File: config.mk
export PLATFORM = asap7
export DESIGN_NAME = button_sequencer
export DESIGN_NICKNAME = d
export VERILOG_FILES = /design/src/rtl/calc_pkg.sv /design/src/rtl/button_fifo.sv /design/src/rtl/button_sequencer.sv
export SDC_FILE = /design/constraint.sdc
export NUM_CORES = 1
export LEC_CHECK = 0
export BUFFER_PORTS_ARGS = -buffer_cell BUFx4_ASAP7_75t_R
export CAP_MARGIN = 25
export CORE_ASPECT_RATIO = 1.75
export CORE_MARGIN = 1
export CORE_UTILIZATION = 60
export CORNER = BC
export DETAILED_ROUTE_END_ITERATION = 8
export GPL_ROUTABILITY_DRIVEN = 0
export PLACE_DENSITY = 0.91
export SETUP_SLACK_MARGIN = 5.0
export SLEW_MARGIN = 20
export SYNTH_ARGS = -nofsm -noshare
export SYNTH_HDL_FRONTEND = slang
export SYNTH_SLANG_ARGS = --single-unit
File: constraint.sdc
# times in ps, capacitances in fF
create_clock -name clk_i -period 630 [get_ports clk_i]
set_input_delay 63 -clock clk_i [delete_from_list [all_inputs] [get_ports clk_i]]
set_output_delay 63 -clock clk_i [all_outputs]
set_load 0.5 [all_outputs]
File: src/rtl/calc_pkg.sv
// calc_pkg: shared calculator keypad types and the button decode.
//   active_button_t : encoded single button (B_NONE = no button).
//   buttons_t       : one-hot drive vector, one bit per physical button.
//   active_button_to_buttons() : encoded button -> one-hot drive.
package calc_pkg;

   typedef enum logic [4:0] {
      B_NONE   = 5'd0,
      B_NUM_0  = 5'd1,
      B_NUM_1  = 5'd2,
      B_NUM_2  = 5'd3,
      B_NUM_3  = 5'd4,
      B_NUM_4  = 5'd5,
      B_NUM_5  = 5'd6,
      B_NUM_6  = 5'd7,
      B_NUM_7  = 5'd8,
      B_NUM_8  = 5'd9,
      B_NUM_9  = 5'd10,
      B_OP_ADD = 5'd11,
      B_OP_SUB = 5'd12,
      B_OP_MUL = 5'd13,
      B_OP_DIV = 5'd14,
      B_EQUALS = 5'd15,
      B_CLEAR  = 5'd16
   } active_button_t;

   typedef struct packed {
      logic clear;
      logic equals;
      logic op_div;
      logic op_mul;
      logic op_sub;
      logic op_add;
      logic num_9;
      logic num_8;
      logic num_7;
      logic num_6;
      logic num_5;
      logic num_4;
      logic num_3;
      logic num_2;
      logic num_1;
      logic num_0;
   } buttons_t;

   // B_NONE and any unlisted encoding decode to all-released.
   function automatic buttons_t active_button_to_buttons(input active_button_t b);
      buttons_t r;
      r = '0;
      case (b)
         B_NUM_0:  r.num_0  = 1'b1;
         B_NUM_1:  r.num_1  = 1'b1;
         B_NUM_2:  r.num_2  = 1'b1;
         B_NUM_3:  r.num_3  = 1'b1;
         B_NUM_4:  r.num_4  = 1'b1;
         B_NUM_5:  r.num_5  = 1'b1;
         B_NUM_6:  r.num_6  = 1'b1;
         B_NUM_7:  r.num_7  = 1'b1;
         B_NUM_8:  r.num_8  = 1'b1;
         B_NUM_9:  r.num_9  = 1'b1;
         B_OP_ADD: r.op_add = 1'b1;
         B_OP_SUB: r.op_sub = 1'b1;
         B_OP_MUL: r.op_mul = 1'b1;
         B_OP_DIV: r.op_div = 1'b1;
         B_EQUALS: r.equals = 1'b1;
         B_CLEAR:  r.clear  = 1'b1;
         default:  r = '0;
      endcase
      return r;
   endfunction

endpackage

File: src/rtl/button_fifo.sv
// button_fifo: circular queue of entries for the button sequencer.
//   clk_i/rst_ni : clock, synchronous active-low reset.
//   push_i/data_i: enqueue data_i (ignored while full or flushing).
//   pop_i        : dequeue head (ignored while empty or flushing).
//   flush_i      : empty the queue on the next edge.
//   full_o/empty_o/count_o : occupancy status; head_o : oldest entry.
module button_fifo #(
   parameter int unsigned Depth   = 8,
   parameter type         entry_t = logic [7:0]
) (
   input  logic                       clk_i,
   input  logic                       rst_ni,
   input  logic                       push_i,
   input  entry_t                     data_i,
   input  logic                       pop_i,
   input  logic                       flush_i,
   output logic                       full_o,
   output logic                       empty_o,
   output logic [$clog2(Depth+1)-1:0] count_o,
   output entry_t                     head_o
);

   localparam int unsigned PtrW = $clog2(Depth);
   localparam int unsigned CntW = $clog2(Depth+1);

   entry_t            mem_q [Depth];
   logic [PtrW-1:0]   wr_ptr_q;
   logic [PtrW-1:0]   rd_ptr_q;
   logic [CntW-1:0]   count_q;
   logic              do_push;
   logic              do_pop;

   assign full_o  = (count_q == CntW'(Depth));
   assign empty_o = (count_q == '0);
   assign count_o = count_q;
   assign head_o  = mem_q[rd_ptr_q];

   assign do_push = push_i && !full_o && !flush_i;
   assign do_pop  = pop_i && !empty_o && !flush_i;

   always_ff @(posedge clk_i) begin
      if (do_push) begin
         mem_q[wr_ptr_q] <= data_i;
      end
   end

   // Depth is a power of two, so pointers wrap by natural overflow.
   always_ff @(posedge clk_i) begin
      if (!rst_ni || flush_i) begin
         wr_ptr_q <= '0;
         rd_ptr_q <= '0;
         count_q  <= '0;
      end else begin
         if (do_push) wr_ptr_q <= wr_ptr_q + PtrW'(1);
         if (do_pop)  rd_ptr_q <= rd_ptr_q + PtrW'(1);
         case ({do_push, do_pop})
            2'b10:   count_q <= count_q + CntW'(1);
            2'b01:   count_q <= count_q - CntW'(1);
            default: count_q <= count_q;
         endcase
      end
   end

endmodule

File: src/rtl/button_sequencer.sv
// button_sequencer: queues button requests and replays each one as a
// timed press (HoldCycles) followed by an all-released gap (GapCycles).
//   clk_i/rst_ni      : clock, synchronous active-low reset.
//   valid_i/button_i  : enqueue request; accepted when ready_o and !flush_i.
//   ready_o           : queue not full.
//   flush_i           : drop queue and abort the current press.
//   buttons_o         : registered one-hot button drive.
//   busy_o            : queue non-empty or sequencer active.
//   count_o           : queue occupancy.
//   done_o            : one-cycle pulse in the last gap cycle of each press.
module button_sequencer
   import calc_pkg::*;
#(
   parameter int unsigned Depth      = 8,
   parameter int unsigned HoldCycles = 4,
   parameter int unsigned GapCycles  = 4
) (
   input  logic                       clk_i,
   input  logic                       rst_ni,
   input  logic                       valid_i,
   input  active_button_t             button_i,
   output logic                       ready_o,
   input  logic                       flush_i,
   output buttons_t                   buttons_o,
   output logic                       busy_o,
   output logic [$clog2(Depth+1)-1:0] count_o,
   output logic                       done_o
);

   localparam int unsigned QW     = $clog2(Depth+1);
   localparam int unsigned MaxCyc = (HoldCycles > GapCycles) ? HoldCycles : GapCycles;
   localparam int unsigned CntW   = $clog2(MaxCyc+1);

   typedef enum logic [1:0] {IDLE, PRESS, GAP} state_e;

   state_e            state_q;
   logic [CntW-1:0]   hold_q;
   logic [CntW-1:0]   gap_q;
   buttons_t          buttons_q;
   logic              done_q;

   logic              fifo_full;
   logic              fifo_empty;
   logic [QW-1:0]     fifo_count;
   active_button_t    head;
   logic              push;
   logic              pop;

   assign ready_o = !fifo_full;
   assign push    = valid_i && ready_o && !flush_i;
   assign pop     = !flush_i && !fifo_empty &&
                    ((state_q == IDLE) || ((state_q == GAP) && (gap_q == '0)));

   button_fifo #(
      .Depth   (Depth),
      .entry_t (active_button_t)
   ) u_fifo (
      .clk_i   (clk_i),
      .rst_ni  (rst_ni),
      .push_i  (push),
      .data_i  (button_i),
      .pop_i   (pop),
      .flush_i (flush_i),
      .full_o  (fifo_full),
      .empty_o (fifo_empty),
      .count_o (fifo_count),
      .head_o  (head)
   );

   // done_q is registered one edge early so it is high exactly in the
   // GAP cycle whose counter reads zero.
   always_ff @(posedge clk_i) begin
      if (!rst_ni || flush_i) begin
         state_q   <= IDLE;
         hold_q    <= '0;
         gap_q     <= '0;
         buttons_q <= '0;
         done_q    <= 1'b0;
      end else begin
         done_q <= 1'b0;
         case (state_q)
            IDLE: begin
               if (pop) begin
                  buttons_q <= active_button_to_buttons(head);
                  hold_q    <= CntW'(HoldCycles - 1);
                  state_q   <= PRESS;
               end
            end
            PRESS: begin
               if (hold_q == '0) begin
                  buttons_q <= '0;
                  gap_q     <= CntW'(GapCycles - 1);
                  done_q    <= (GapCycles == 32'd1);
                  state_q   <= GAP;
               end else begin
                  hold_q <= hold_q - CntW'(1);
               end
            end
            GAP: begin
               if (gap_q != '0) begin
                  gap_q  <= gap_q - CntW'(1);
                  done_q <= (gap_q == CntW'(1));
               end else if (pop) begin
                  buttons_q <= active_button_to_buttons(head);
                  hold_q    <= CntW'(HoldCycles - 1);
                  state_q   <= PRESS;
               end else begin
                  state_q <= IDLE;
               end
            end
            default: state_q <= IDLE;
         endcase
      end
   end

   assign buttons_o = buttons_q;
   assign done_o    = done_q;
   assign count_o   = fifo_count;
   assign busy_o    = (fifo_count != '0) || (state_q != IDLE);

endmodule

After elaboration in Yosys (flattened, before gate mapping). Memories as Yosys holds them, arrays and structs flattened. A register that Yosys moved wholly into a read port is not among the register bits. Cells that the tools add are included. Widths: inputs -> output; s select.

Flip-flop bits (word level): 35. Latch bits: 0. Bits in writable memories: 40. ROM bits: 0. Input bits: 9. Output and inout port bits: 23. Word-level logic and storage cells: 127. Memories kept: 1.

Memories: u_fifo.mem_q (depth 8, bits a word 5, rd ports 1, clocked after memory_dff 1, write ports 1, RTL line button_fifo.sv:26) `entry_t mem_q [Depth];`.

$add $sub $neg: 6. $mul: 0. Div/mod/pow operators: 0. Magnitude comparators: 0. Eq/ne operators: 27. Shifts and indexed selects: 0. Multiplexer cells: 37. Bitwise operators: 2. Reduce and logical (&&, ||, !) cells: 31.

Operator list (count): $mux 16 (3); $pmux 16 s3 (1); $eq 5x4->1 const B (8); $mux 3 (7); $eq 5x3->1 const B (4); $mux 1 (19); $reduce_and 3->1 (4); $eq 5x2->1 const B (2); $logic_and 1x1->1 (9); $pmux 3 s3 (1); $pmux 4 s2 (1); $add 3x1->3 const B (2); $logic_not 3->1 (2); $mux 2 (3); $ne 2x2->1 const B (3); $pmux 2 s3 (1); $pmux 3 s2 (1); $reduce_bool 2->1 (3); $reduce_bool 3->1 (2); $sub 3x1->3 const B (2); $eq 5x1->1 const B (1); $eq 5x5->1 const B (1); $add 4x1->4 const B (1); $eq 2x1->1 const B (2); 12 further kinds (20).

Logic depth before layout (Yosys ltp). Gate-level depths: netlist (run 1).

Depth in word-level cells: 8. Gate-level depth with buffers: 10. Gate-level depth less buffers: 9.

By module. Synthesis (run 1) repeated with hierarchy kept, for this count alone.

Cells, all modules: 448. Area, all modules: 56.395 um^2.

By module, submodules not included: button_fifo (instances 1, cells an instance 285, area an instance 36.683 um^2, seq. area each 15.455 um^2); button_sequencer (instances 1, cells an instance 163, area an instance 19.712 um^2, seq. area each 7.290 um^2).

Least setup slack after synthesis (run 1). Ideal clock, no wire load.

Kind: reg-to-reg. Start: register u_fifo.count_q[1], in the netlist u_fifo.count_o[1]. End: register u_fifo.count_q[2], in the netlist u_fifo.count_o[2]. Setup time: 15.0 ps. Data arrival time: 221.2 ps. Required time: 615.0 ps. Slack: 393.8 ps. Stages on the path, launching flop included: 10. Path buffers: 0. Period minus slack after synthesis: 236.2 ps. Cell sequence: DFFHQNx1 > AND4x1 > OR3x2 > NOR3x1 > FAx1 > INVx1 > OA211x2 > AO21x1 > XNOR2x2 > AND2x2.

Cells in the longest elaborated chain, start to end: 8. Elaborated cells on any way between the ends: 18. Classes of those cells: add/sub (2); eq/ne (3); mux (1); reduce/logical (12).

RTL lines: from (decl) (RTL line button_fifo.sv:29) `logic [CntW-1:0] count_q;`; from (signal assigned) (RTL line button_fifo.sv:57) `2'b10: count_q <= count_q + CntW'(1);`; from (signal assigned) (RTL line button_fifo.sv:58) `2'b01: count_q <= count_q - CntW'(1);`; from (signal assigned) (RTL line button_fifo.sv:59) `default: count_q <= count_q;`; $eq 4x4->1 or $logic_not 4->1 (tied branches) (RTL line button_fifo.sv:33, button_fifo.sv:34); $logic_not 1->1 (on tied branches); $logic_and 1x1->1 (on tied branches) (2 in a row) (RTL line button_sequencer.sv:50, button_sequencer.sv:51); $logic_and 1x1->1 (on tied branches) (2 in a row) (RTL line button_fifo.sv:38, button_fifo.sv:39); $eq 2x1->1 or $eq 2x2->1 (tied branches) (RTL line button_fifo.sv:56) `case ({do_push, do_pop})`; $pmux 4 s2 or $reduce_bool 2->1 (tied branches).

Several ways; a longest one is shown, not always the timed one. A chain may end at the register's enable or synchronous reset.

==> impl_metrics.csv, run 1 <==
group,metric,value,unit
finish,final_layout_size_suffix_gt1_share,27.8,%
sta,max-slew-margin-rel,50.9,%
clocking,root_buffer,"BUFx4",
finish,instances_no_fill,498,
clocking,insertion_delay,47,ps
sta,final-setup-viol-count,0,
clocking,hold_buffers,0,
logic_synthesis,synthTopCellsByCount,"78 x DFFHQNx1, 45 x NAND2x1, 39 x INVx1",
setup_path,critPathKind,"reg -> reg",
sta,layout_setup_ws,309,ps
global_routing,grt_pass1_vias,3221,
logic_synthesis,synth_flop_cell,"DFFHQNx1",
power,power_density,6690,mW/mm2
drt,wl_m3,464,um
power,ir_drop,1.70,mV
placed_design,placedInstanceArea,55.4,um2
sta,period_minus_slack,321,ps
floorplanning,core,82.1,um2
clocking,htreeDepth,3,
logic_synthesis,syn_area,51.2,um2
global_routing,gr-total-overflow,0,
drt,via_count,3392,
sta,finalCritPeriodShare,51.0,%
sta,skew,2.96,ps
floorplanning,num_rows,44,
logic_synthesis,ys_seq_area_share,44.4,%
sta,rsz0062_at_grt,"false",
placed_design,place_ws,306,ps
sta,drv_slew,0,
drt,drtPass1Iterations,4,
logic_synthesis,ys_warn_count,1,
sta,setup_tns,0,ps
logic_synthesis,synth_area_leaders,"DFFHQNx1 44%, NAND2x1 7.7%, AO21x1 6.0%",
setup_path,crit_fanout,21,
power,p_leak,36.4,nW
floorplanning,die_h,14.2,um
logic_synthesis,async_flop_share,0,%
setup_path,worst_setup_path_start_kind,"register",
clocking,cts_sinks,78,
clocking,path_clk_slew,18,ps
drt,wl_m4,46,um
finish,syn_to_final_growth,11.7,%
power,p_total,383,uW
logic_synthesis,ys_seq_elements,78,
drt,wl_m2,284,um
clocking,postCtsSetupBuffers,0,
run_status,outcome,"finished, final reports clean",
sta,tightest_slew,157,ps
finish,nets,416,
setup_path,required,669,ps
logic_synthesis,synth.net_count,393,
logic_synthesis,synthMostInstantiatedCell,"DFFHQNx1",
finish,design_area,57.2,um2
floorplanning,dieArea,128,um2
finish,antenna_cells_inserted,0,
drt,drt_iter0_markers,58,
clocking,cts-resized-gates,0,
clocking,numCtsBuffers,9,
floorplanning,ioPinCount,32,
global_routing,grt_usage,8.64,%
floorplanning,initial_core_util,62.3,%
sta,whs,38.9,ps
clocking,clk_path_buf_depth,2,
placed_design,dp_hpwl,651,um
drt,vias_per_cell,6.81,
finish,fin_util,69.6,%
setup_path,reg2reg_setup_slack,309,ps
placed_design,port-buffer-count,31,
logic_synthesis,synth_top_area_share,44.4,%
global_routing,grt_max_degree,22,
logic_synthesis,postSynthAreaPerCell,0.134,um2
logic_synthesis,synth_area_leader_cell,"DFFHQNx1",
drt,ant_nets,0,
drt,wl_per_cell,1.66,um
global_routing,grt_pass1_wl,1400,um
placed_design,dp_cells,483,
drt,wl,829,um
clocking,cts_tree,"done",
setup_path,worst_ep_arrival_time,360,ps
drt,remaining_drc_errors,0,
logic_synthesis,synthCells,383,
worst_hold_path,hold_path.class,"in -> reg",
floorplanning,fp.dieW,8.98,um
flow_run,maxCapViolCount,0,
logic_synthesis,yosys.cell_types.count,34,
sta,hold_viol,0,
sta,fmax,3110,MHz
setup_path,crit_path_end_kind,"register",
power breakdown:
group	total [mW]	internal (mW)	switching, mW
registers	0.209	0.200	0.00895
logic	0.0439	0.0226	0.0213
clock network	0.129	0.0664	0.0630
total	0.383	0.289	0.0933
final timing paths:
| path | start | end | cells after the start |
|---|---|---|---|
| setup / recovery | register | buttons_o[10] | 6 |
| hold / removal | button_i[4] | u_fifo.mem_q[2][4] | 2 |
| setup reg to reg | register | buttons_o[10] | 6 |
| hold reg to reg | buttons_o[2] | buttons_o[2] | 2 |
worst max-delay path, cell delays in order (launching register included):
cell      delay, ps
DFFHQNx1         89
INVx1           100
NAND2x1          12
AO33x2           39
OR3x1            24
NOR2x1           20
AO32x2           26
layout make-up:
cell class                      count  area [um2]
Multi-Input combinational cell    247        25.2
Sequential cell                    78        22.7
Timing Repair Buffer               31        3.16
Inverter                           39        1.71
Clock inverter                      2       0.146
Fill cell                         458        24.9
Clock buffer                       13        1.66
Tap cell                           88        2.57
state kept, by name, summed over array words and instances (netlist names), named ones only:
signal	count
buttons_o	16
done_o	1
gap_q	3
hold_q	3
state_q	2
u_fifo.count_o	4
u_fifo.mem_q	40
u_fifo.rd_ptr_q	3
u_fifo.wr_ptr_q	3
cell families after synthesis:
family	after synthesis	share of synthesized area, %
and+or+nand+nor	136	24.2
DFF	78	44.4
adders and majority gates	1	0.399
buffers and inverters	58	6.35
xor gates and xnor gates	4	1.25
AOI/OAI and AO/OA	106	23.4
cell usage in the layout (no fill, tap or decap), types with 3 or more instances in the layout:
master,netlist,final
AO32x2,9,9
AO32x1,4,4
DFFHQNx1,78,78
OR3x1,7,7
OAI21x1,3,3
OA21x2,18,18
NOR3x1,3,3
AO21x1,35,35
BUFx4,0,40
AOI221x1,3,3
XNOR2x2,3,3
AO33x2,6,6
INVx1,39,39
AND4x1,8,8
AND3x1,15,15
AO22x2,3,3
AND2x2,19,19
NAND2x1,45,45
NOR2x1,33,33
AO221x1,3,3
OA211x2,6,6
AOI21x1,12,12
layer usage:
metal  part of all wire (%)  track usage, %  up-vias
M7                        0               0        -
M5                      4.1            3.89        0
M1                        -               -     1361
M3                       56            19.7      149
M6                        0               0        0
M4                      5.5            2.25       37
M2                       34            15.7     1845
Note: power is estimated with default switching activity, not from simulation.
==> run 2, diff against run 1 <==
--- a/config.mk
+++ b/config.mk
@@ -5,6 +5,7 @@
 export SDC_FILE = /design/constraint.sdc
 export NUM_CORES = 1
 export LEC_CHECK = 0
+export ABC_AREA = 1
 export BUFFER_PORTS_ARGS = -buffer_cell BUFx4_ASAP7_75t_R
 export CAP_MARGIN = 25
 export CORE_ASPECT_RATIO = 1.75
@@ -13,7 +14,7 @@
 export CORNER = BC
 export DETAILED_ROUTE_END_ITERATION = 8
 export GPL_ROUTABILITY_DRIVEN = 0
-export PLACE_DENSITY = 0.91
+export PLACE_DENSITY = 0.9
 export SETUP_SLACK_MARGIN = 5.0
 export SLEW_MARGIN = 20
 export SYNTH_ARGS = -nofsm -noshare
==> constraint.sdc (replaced) <==
# times in ps, capacitances in fF
create_clock -name clk_i -period 330 [get_ports clk_i]
set_input_delay 33 -clock clk_i [delete_from_list [all_inputs] [get_ports clk_i]]
set_output_delay 33 -clock clk_i [all_outputs]
set_load 0.5 [all_outputs]
==> run 2 against run 1 <==
Maximum frequency increased by 27%. Clock-buffer cell count unchanged. Via count increased by 8.3%. Sequential share of layout area fell by 5.4 points. Non-clock buffer count is 3 higher. Total power rose by 95%. Utilization down 1.2 points. Register-to-register slack worse by 230 ps. Critical endpoint is now u_fifo.count_o[2]. Largest power group unchanged. Highest routed layer unchanged.
==> impl_metrics.csv, run 2 <==
group,metric,value,unit
clocking,hold_buffers,0,
global_routing,grt_pass1_wl,1610,um
sta,fmax,3950,MHz
drt,vias_per_cell,5.93,
logic_synthesis,synth_flop_cell,"DFFHQNx1",
power,p_leak,41.9,nW
logic_synthesis,synth_area_leaders,"DFFHQNx1 38%, NAND2x1 12%, NOR2x1 9.3%",
global_routing,grt_pass1_vias,3776,
finish,mostFrequentLayoutCell,"NAND2x1",
run_status,outcome,"finished, final reports clean",
sta,drv_slew,0,
global_routing,grt_max_degree,33,
logic_synthesis,synth.net_count,498,
finish,instances_no_fill,619,
floorplanning,core,96.6,um2
global_routing,use_m3,20.8,%
logic_synthesis,async_flop_share,0,%
placed_design,place_ws,75.4,ps
sta,rsz0062_at_grt,"false",
placed_design,dp_cells,604,
power,pwr-share-clk,33.0,%
global_routing,m2_usage,15.8,%
finish,antenna_cells_inserted,0,
sta,period_minus_slack,253,ps
finish,regMostFlops,"u_fifo.mem_q",
logic_synthesis,yosys.cell_types.count,31,
clocking,path_clk_slew,18,ps
finish,multiInputGateArea,31.6,um2
drt,wl,967,um
drt,via_count,3673,
power,seqPwrFrac,51.5,%
clocking,insertion_delay,47,ps
floorplanning,dieArea,145,um2
logic_synthesis,syn_area,59.5,um2
drt,drt_iter0_markers,28,
clocking,cts_sinks,78,
clocking,numCtsBuffers,9,
clocking,cts_tree,"done",
clocking,root_buffer,"BUFx4",
global_routing,m4_usage,2.63,%
finish,fin_util,68.5,%
finish,largest_register_ffs,40,
placed_design,dp_hpwl,729,um
sta,setup_tns,0,ps
power,switching_share,27.5,%
setup_path,crit_fanout,7,
setup_path,critPathKind,"reg -> reg",
drt,remaining_drc_errors,0,
drt,ant_nets,0,
logic_synthesis,synthMostInstantiatedCell,"NAND2x1",
logic_synthesis,ys_seq_elements,78,
logic_synthesis,postSynthAreaPerCell,0.122,um2
sta,tightest_slew,82.0,ps
flow_run,maxCapViolCount,0,
global_routing,grt.busiest_layer,"M3",
power,p_int,542,uW
logic_synthesis,synth_area_leader_cell,"DFFHQNx1",
clocking,cts-resized-gates,0,
logic_synthesis,ys_seq_area_share,38.2,%
sta,final-setup-viol-count,0,
power,p_total,748,uW
setup_path,r2r_start,"state_q[0]",
sta,hold_viol,0,
global_routing,gr-total-overflow,0,
clocking,postCtsSetupBuffers,0,
floorplanning,ioPinCount,32,
floorplanning,die_h,15.2,um
power,ir_drop,2.82,mV
setup_path,required,369,ps
finish,final_cell_mix,"79 x NAND2x1, 78 x DFFHQNx1, 74 x INVx1, 63 x NOR2x1, 40 x BUFx4",
setup_path,crit_path_end_kind,"register",
finish,nets,529,
floorplanning,initial_core_util,61.6,%
worst_hold_path,hold_start,"button_i[3]",
power,power_density,11300,mW/mm2
finish,nFillCells,505,
sta,max-slew-margin-rel,74.4,%
sta,skew,2.78,ps
drt,wl_per_cell,1.56,um
logic_synthesis,synth_top_area_share,38.2,%
logic_synthesis,synthCells,488,
sta,layout_setup_ws,77.0,ps
worst_hold_path,hold_path.class,"in -> reg",
drt,drtPass1Iterations,3,
clocking,htreeDepth,3,
logic_synthesis,ys_warn_count,1,
setup_path,crit_start,"state_q[0]",
setup_path,worst_setup_path_start_kind,"register",
power,combPwrFrac,15.5,%
finish,final_layout_size_suffix_gt1_share,21.8,%
sta,finalCritPeriodShare,76.7,%
finish,syn_to_final_growth,11.1,%
placed_design,port-buffer-count,31,
logic_synthesis,synthTopCellsByCount,"79 x NAND2x1, 78 x DFFHQNx1, 74 x INVx1",
floorplanning,num_rows,48,
global_routing,grt_usage,8.75,%
power,p_switching,205,uW
finish,regArea,22.7,um2
clocking,clk_path_buf_depth,2,
floorplanning,fp.dieW,9.53,um
setup_path,worst_ep_arrival_time,292,ps
==> run 2: changes by cell type in the layout (fill, tap and decap cells not counted), sizes merged, moves of 5 or more <==
| cell | delta |
|---|---|
| OA211 | -5 |
| NAND2 | +42 |
| OAI21 | +27 |
| NOR2 | +33 |
| OR3 | -8 |
| AO33 | -6 |
| AND4 | -7 |
| AND3 | -10 |
| INV | +43 |
| AOI21 | +23 |
| AO22 | -5 |
| AO32 | -13 |
==> run 2: metal layers <==
layer / routed length, um / part of all wire, % / vias up
M1: - / - / 1579
M2: 328 / 34 / 1948
M3: 556 / 57 / 119
M4: 55 / 5.7 / 27
M5: 26 / 2.7 / 0
M6: 0 / 0 / 0
M7: 0 / 0 / -
==> run 2: cell families after synthesis <==
family	after synthesis	synth area share (%)
and+or+nand+nor	189	30.3
AOI/OAI and AO/OA	123	22.2
buffers and inverters	96	8.65
DFF	78	38.2
xor gates and xnor gates	1	0.270
adders and majority gates	1	0.343
==> run 2: worst max-delay path, stage by stage, from the launching register on <==
cell	delay, ps
DFFHQNx1	55
NAND2x1	17
AO21x1	18
NOR2x1	24
NAND2x1	28
INVx1	14
FAx1	22
XOR2x2	33
NAND2x1	8
OAI21x1	6
OA21x2	17
==> run 2: path summary, 6_finish.rpt <==
check             cells past startpoint  slack, ps            endpoint
setup / recovery                     10         77   u_fifo.count_o[2]
hold / removal                        2          6  u_fifo.mem_q[6][3]
setup reg to reg                     10         77   u_fifo.count_o[2]
hold reg to reg                       1         38            gap_q[2]
==> run 2: cell type report <==
| type | instances | area share (%) |
|---|---|---|
| Inverter | 82 | 5.62 |
| Tap cell | 96 | 4.23 |
| Clock buffer | 13 | 2.45 |
| Clock inverter | 2 | 0.221 |
| Timing Repair Buffer | 34 | 5.27 |
| Sequential cell | 78 | 34.4 |
| Multi-Input combinational cell | 314 | 47.8 |
==> run 2: power by group through the flow <==
stage                     clock network, mW  registers [mW]  logic (mW)
after global routing                  0.257           0.386       0.121
after floorplan                           0           0.398       0.100
final                                 0.247           0.385       0.116
after detailed placement                  0           0.399       0.116
after CTS                             0.248           0.385       0.116
after global placement                    0           0.398       0.114
==> run 2: stage by stage <==
stage / hold slack [ps] / cell area (um2)
2_1_floorplan: 35.1 / 59.5
3_5_place_dp: 38.0 / 64.4
4_1_cts: 5.48 / 66.1
3_3_place_gp: 36.8 / 64.4
5_1_grt: 4.39 / 66.1
6_report: 6.25 / 66.1
==> run 3, diff against run 2 <==
==> constraint.sdc (replaced) <==
# times in ps, capacitances in fF
create_clock -name clk_i -period 250 [get_ports clk_i]
set_input_delay 25 -clock clk_i [delete_from_list [all_inputs] [get_ports clk_i]]
set_output_delay 25 -clock clk_i [all_outputs]
set_load 0.5 [all_outputs]
==> run 3 against run 2 <==
Worst hold slack better by 3.8 ps. Combinational power is 36% higher. Maximum frequency is 15% higher. Critical path depth is 1 lower. Utilization is 1.4 points higher. Wire length is 1.9% higher. Cell area is 2.1% higher. Via count is 3.2% higher. Global-route usage is 0.16 points higher. Die area stayed put.
==> impl_metrics.csv, run 3 (synthesis results as in run 2) <==
group,metric,value,unit
run_status,outcome,"finished, final reports clean",
global_routing,gr-total-overflow,0,
clocking,path_clk_slew,19,ps
drt,remaining_drc_errors,0,
finish,nets,540,
floorplanning,die_h,15.2,um
setup_path,critPathKind,"reg -> reg",
drt,wl,985,um
worst_hold_path,whs_endpoint,"u_fifo.mem_q[6][2]",
sta,finalCritPeriodShare,88.0,%
drt,via_count,3790,
clocking,insertion_delay,48,ps
finish,multiInputGateArea,31.6,um2
clocking,root_buffer,"BUFx4",
global_routing,grt_pass1_wl,1650,um
setup_path,required,284,ps
setup_path,critical-path-slowest-cell,"DFFHQNx1",
setup_path,reg2reg_setup_slack,30,ps
sta,fmax,4550,MHz
sta,tightest_slew,85.9,ps
finish,nFillCells,480,
clocking,postCtsSetupBuffers,0,
placed_design,dp_hpwl,754,um
clocking,cts_tree,"done",
setup_path,rr_worst_depth,9,
placed_design,placedInstanceArea,64.9,um2
drt,wl_m3,562,um
setup_path,cp_num_buf_inv,1,
clocking,clk_path_buf_depth,2,
worst_hold_path,hold_start,"button_i[2]",
floorplanning,ioPinCount,32,
sta,setup_tns,0,ps
clocking,cts_sinks,78,
setup_path,max_stage_delay,47,ps
power,p_leak,43.3,nW
floorplanning,num_rows,48,
setup_path,cp_top_family,"simple AND/OR/NAND/NOR gates",
drt,wl_m4,68,um
drt,drt_iter0_markers,46,
setup_path,crit_top_cell,"NAND2x1",
finish,largest_register_ffs,40,
drt,wl_m2,320,um
sta,final-setup-viol-count,0,
drt,ant_nets,0,
clocking,numCtsBuffers,9,
placed_design,port-buffer-count,31,
sta,max-slew-margin-rel,73.2,%
global_routing,grt_usage,8.91,%
drt,drtPass1Iterations,4,
setup_path,worst_setup_path_start_kind,"register",
floorplanning,initial_core_util,61.6,%
sta,whs,10.0,ps
finish,design_area,67.5,um2
floorplanning,dieArea,145,um2
clocking,hold_buffers,4,
finish,antenna_cells_inserted,0,
sta,rsz0062_at_grt,"false",
drt,vias_per_cell,6.01,
power,ir_drop,3.92,mV
clocking,htreeDepth,3,
global_routing,grt_max_degree,18,
worst_hold_path,hold_path.class,"in -> reg",
worst_hold_path,whs_path_depth,3,
sta,drv_slew,0,
setup_path,r2r-end,"buttons_o[10]",
finish,regArea,22.7,um2
setup_path,cp_cell_sequence,"BUFx3 > AND2x2 > NOR2x1 > OAI21x1 > NAND2x1 > NAND2x1 > NOR2x1 > NAND2x1 > AOI21x1",
flow_run,maxCapViolCount,0,
global_routing,grt_pass1_vias,3870,
sta,period_minus_slack,220,ps
finish,mostFrequentLayoutCell,"NAND2x1",
floorplanning,core,96.6,um2
sta,skew,3.72,ps
clocking,cts-resized-gates,0,
setup_path,crit_fanout,17,
finish,final_cell_mix,"79 x NAND2x1, 78 x DFFHQNx1, 74 x INVx1, 63 x NOR2x1, 40 x BUFx4",
sta,hold_viol,0,
drt,wl_per_cell,1.56,um
setup_path,crit_path_end_kind,"register",
finish,regMostFlops,"u_fifo.mem_q",
finish,final_layout_size_suffix_gt1_share,23.6,%
finish,syn_to_final_growth,13.4,%
setup_path,worst_ep_arrival_time,254,ps
power,power_density,15700,mW/mm2
floorplanning,fp.dieW,9.53,um
-- run 3: how the worst max path moves through the flow --
stage / start / to / slack, ps / cells after the start
5_1_grt: register / buttons_o[7] / 22 / 9
2_1_floorplan: state_q[0] / u_fifo.count_o[2] / 8 / 10
3_5_place_dp: u_fifo.count_o[2] / u_fifo.count_o[2] / 29 / 10
4_1_cts: register / buttons_o[10] / 33 / 9
3_3_place_gp: u_fifo.count_o[2] / u_fifo.count_o[2] / 34 / 10
6_report: register / buttons_o[10] / 30 / 9
-- run 3: cell type report --
cell class              instances  share of cell area [%]
flip-flops and latches         78                    33.7
multi-input cells             314                    46.8
inverters                      82                    5.51
repair buffers                 45                    6.48
clock buffers                  16                    3.33
well taps                      96                    4.15
-- run 3: power breakdown --
group / internal [mW] / switching, mW
clock network: 0.226 / 0.165
registers: 0.497 / 0.0111
logic: 0.0597 / 0.0979
-- run 3: metal layers --
metal	global-route usage [%]	vias to the layer above	part of all wire (%)
M1	-	1602	-
M3	20.4	143	57
M2	16.9	2006	32
M5	3.41	0	3.5
M4	2.11	39	6.9
M7	0	-	0
M6	0	0	0
-- run 3: worst register-to-register path, stage by stage, from the launching register on --
cell	delay, ps
DFFHQNx1	47
BUFx3	33
AND2x2	26
NOR2x1	9
OAI21x1	8
NAND2x1	25
NAND2x1	17
NOR2x1	21
NAND2x1	11
AOI21x1	10
-- run 3: metrics by stage --
step | power, mW | util, % | setup WS (ps) | cells
3_3_place_gp | 0.680 | 67.2 | 33.9 | 610
3_5_place_dp | 0.682 | 67.2 | 29.0 | 610
4_1_cts | 1.06 | 69.8 | 32.6 | 630
6_report | 1.06 | 69.9 | 30.1 | 631
5_1_grt | 1.08 | 69.9 | 22.4 | 631
2_1_floorplan | 0.657 | - | 8.21 | 488
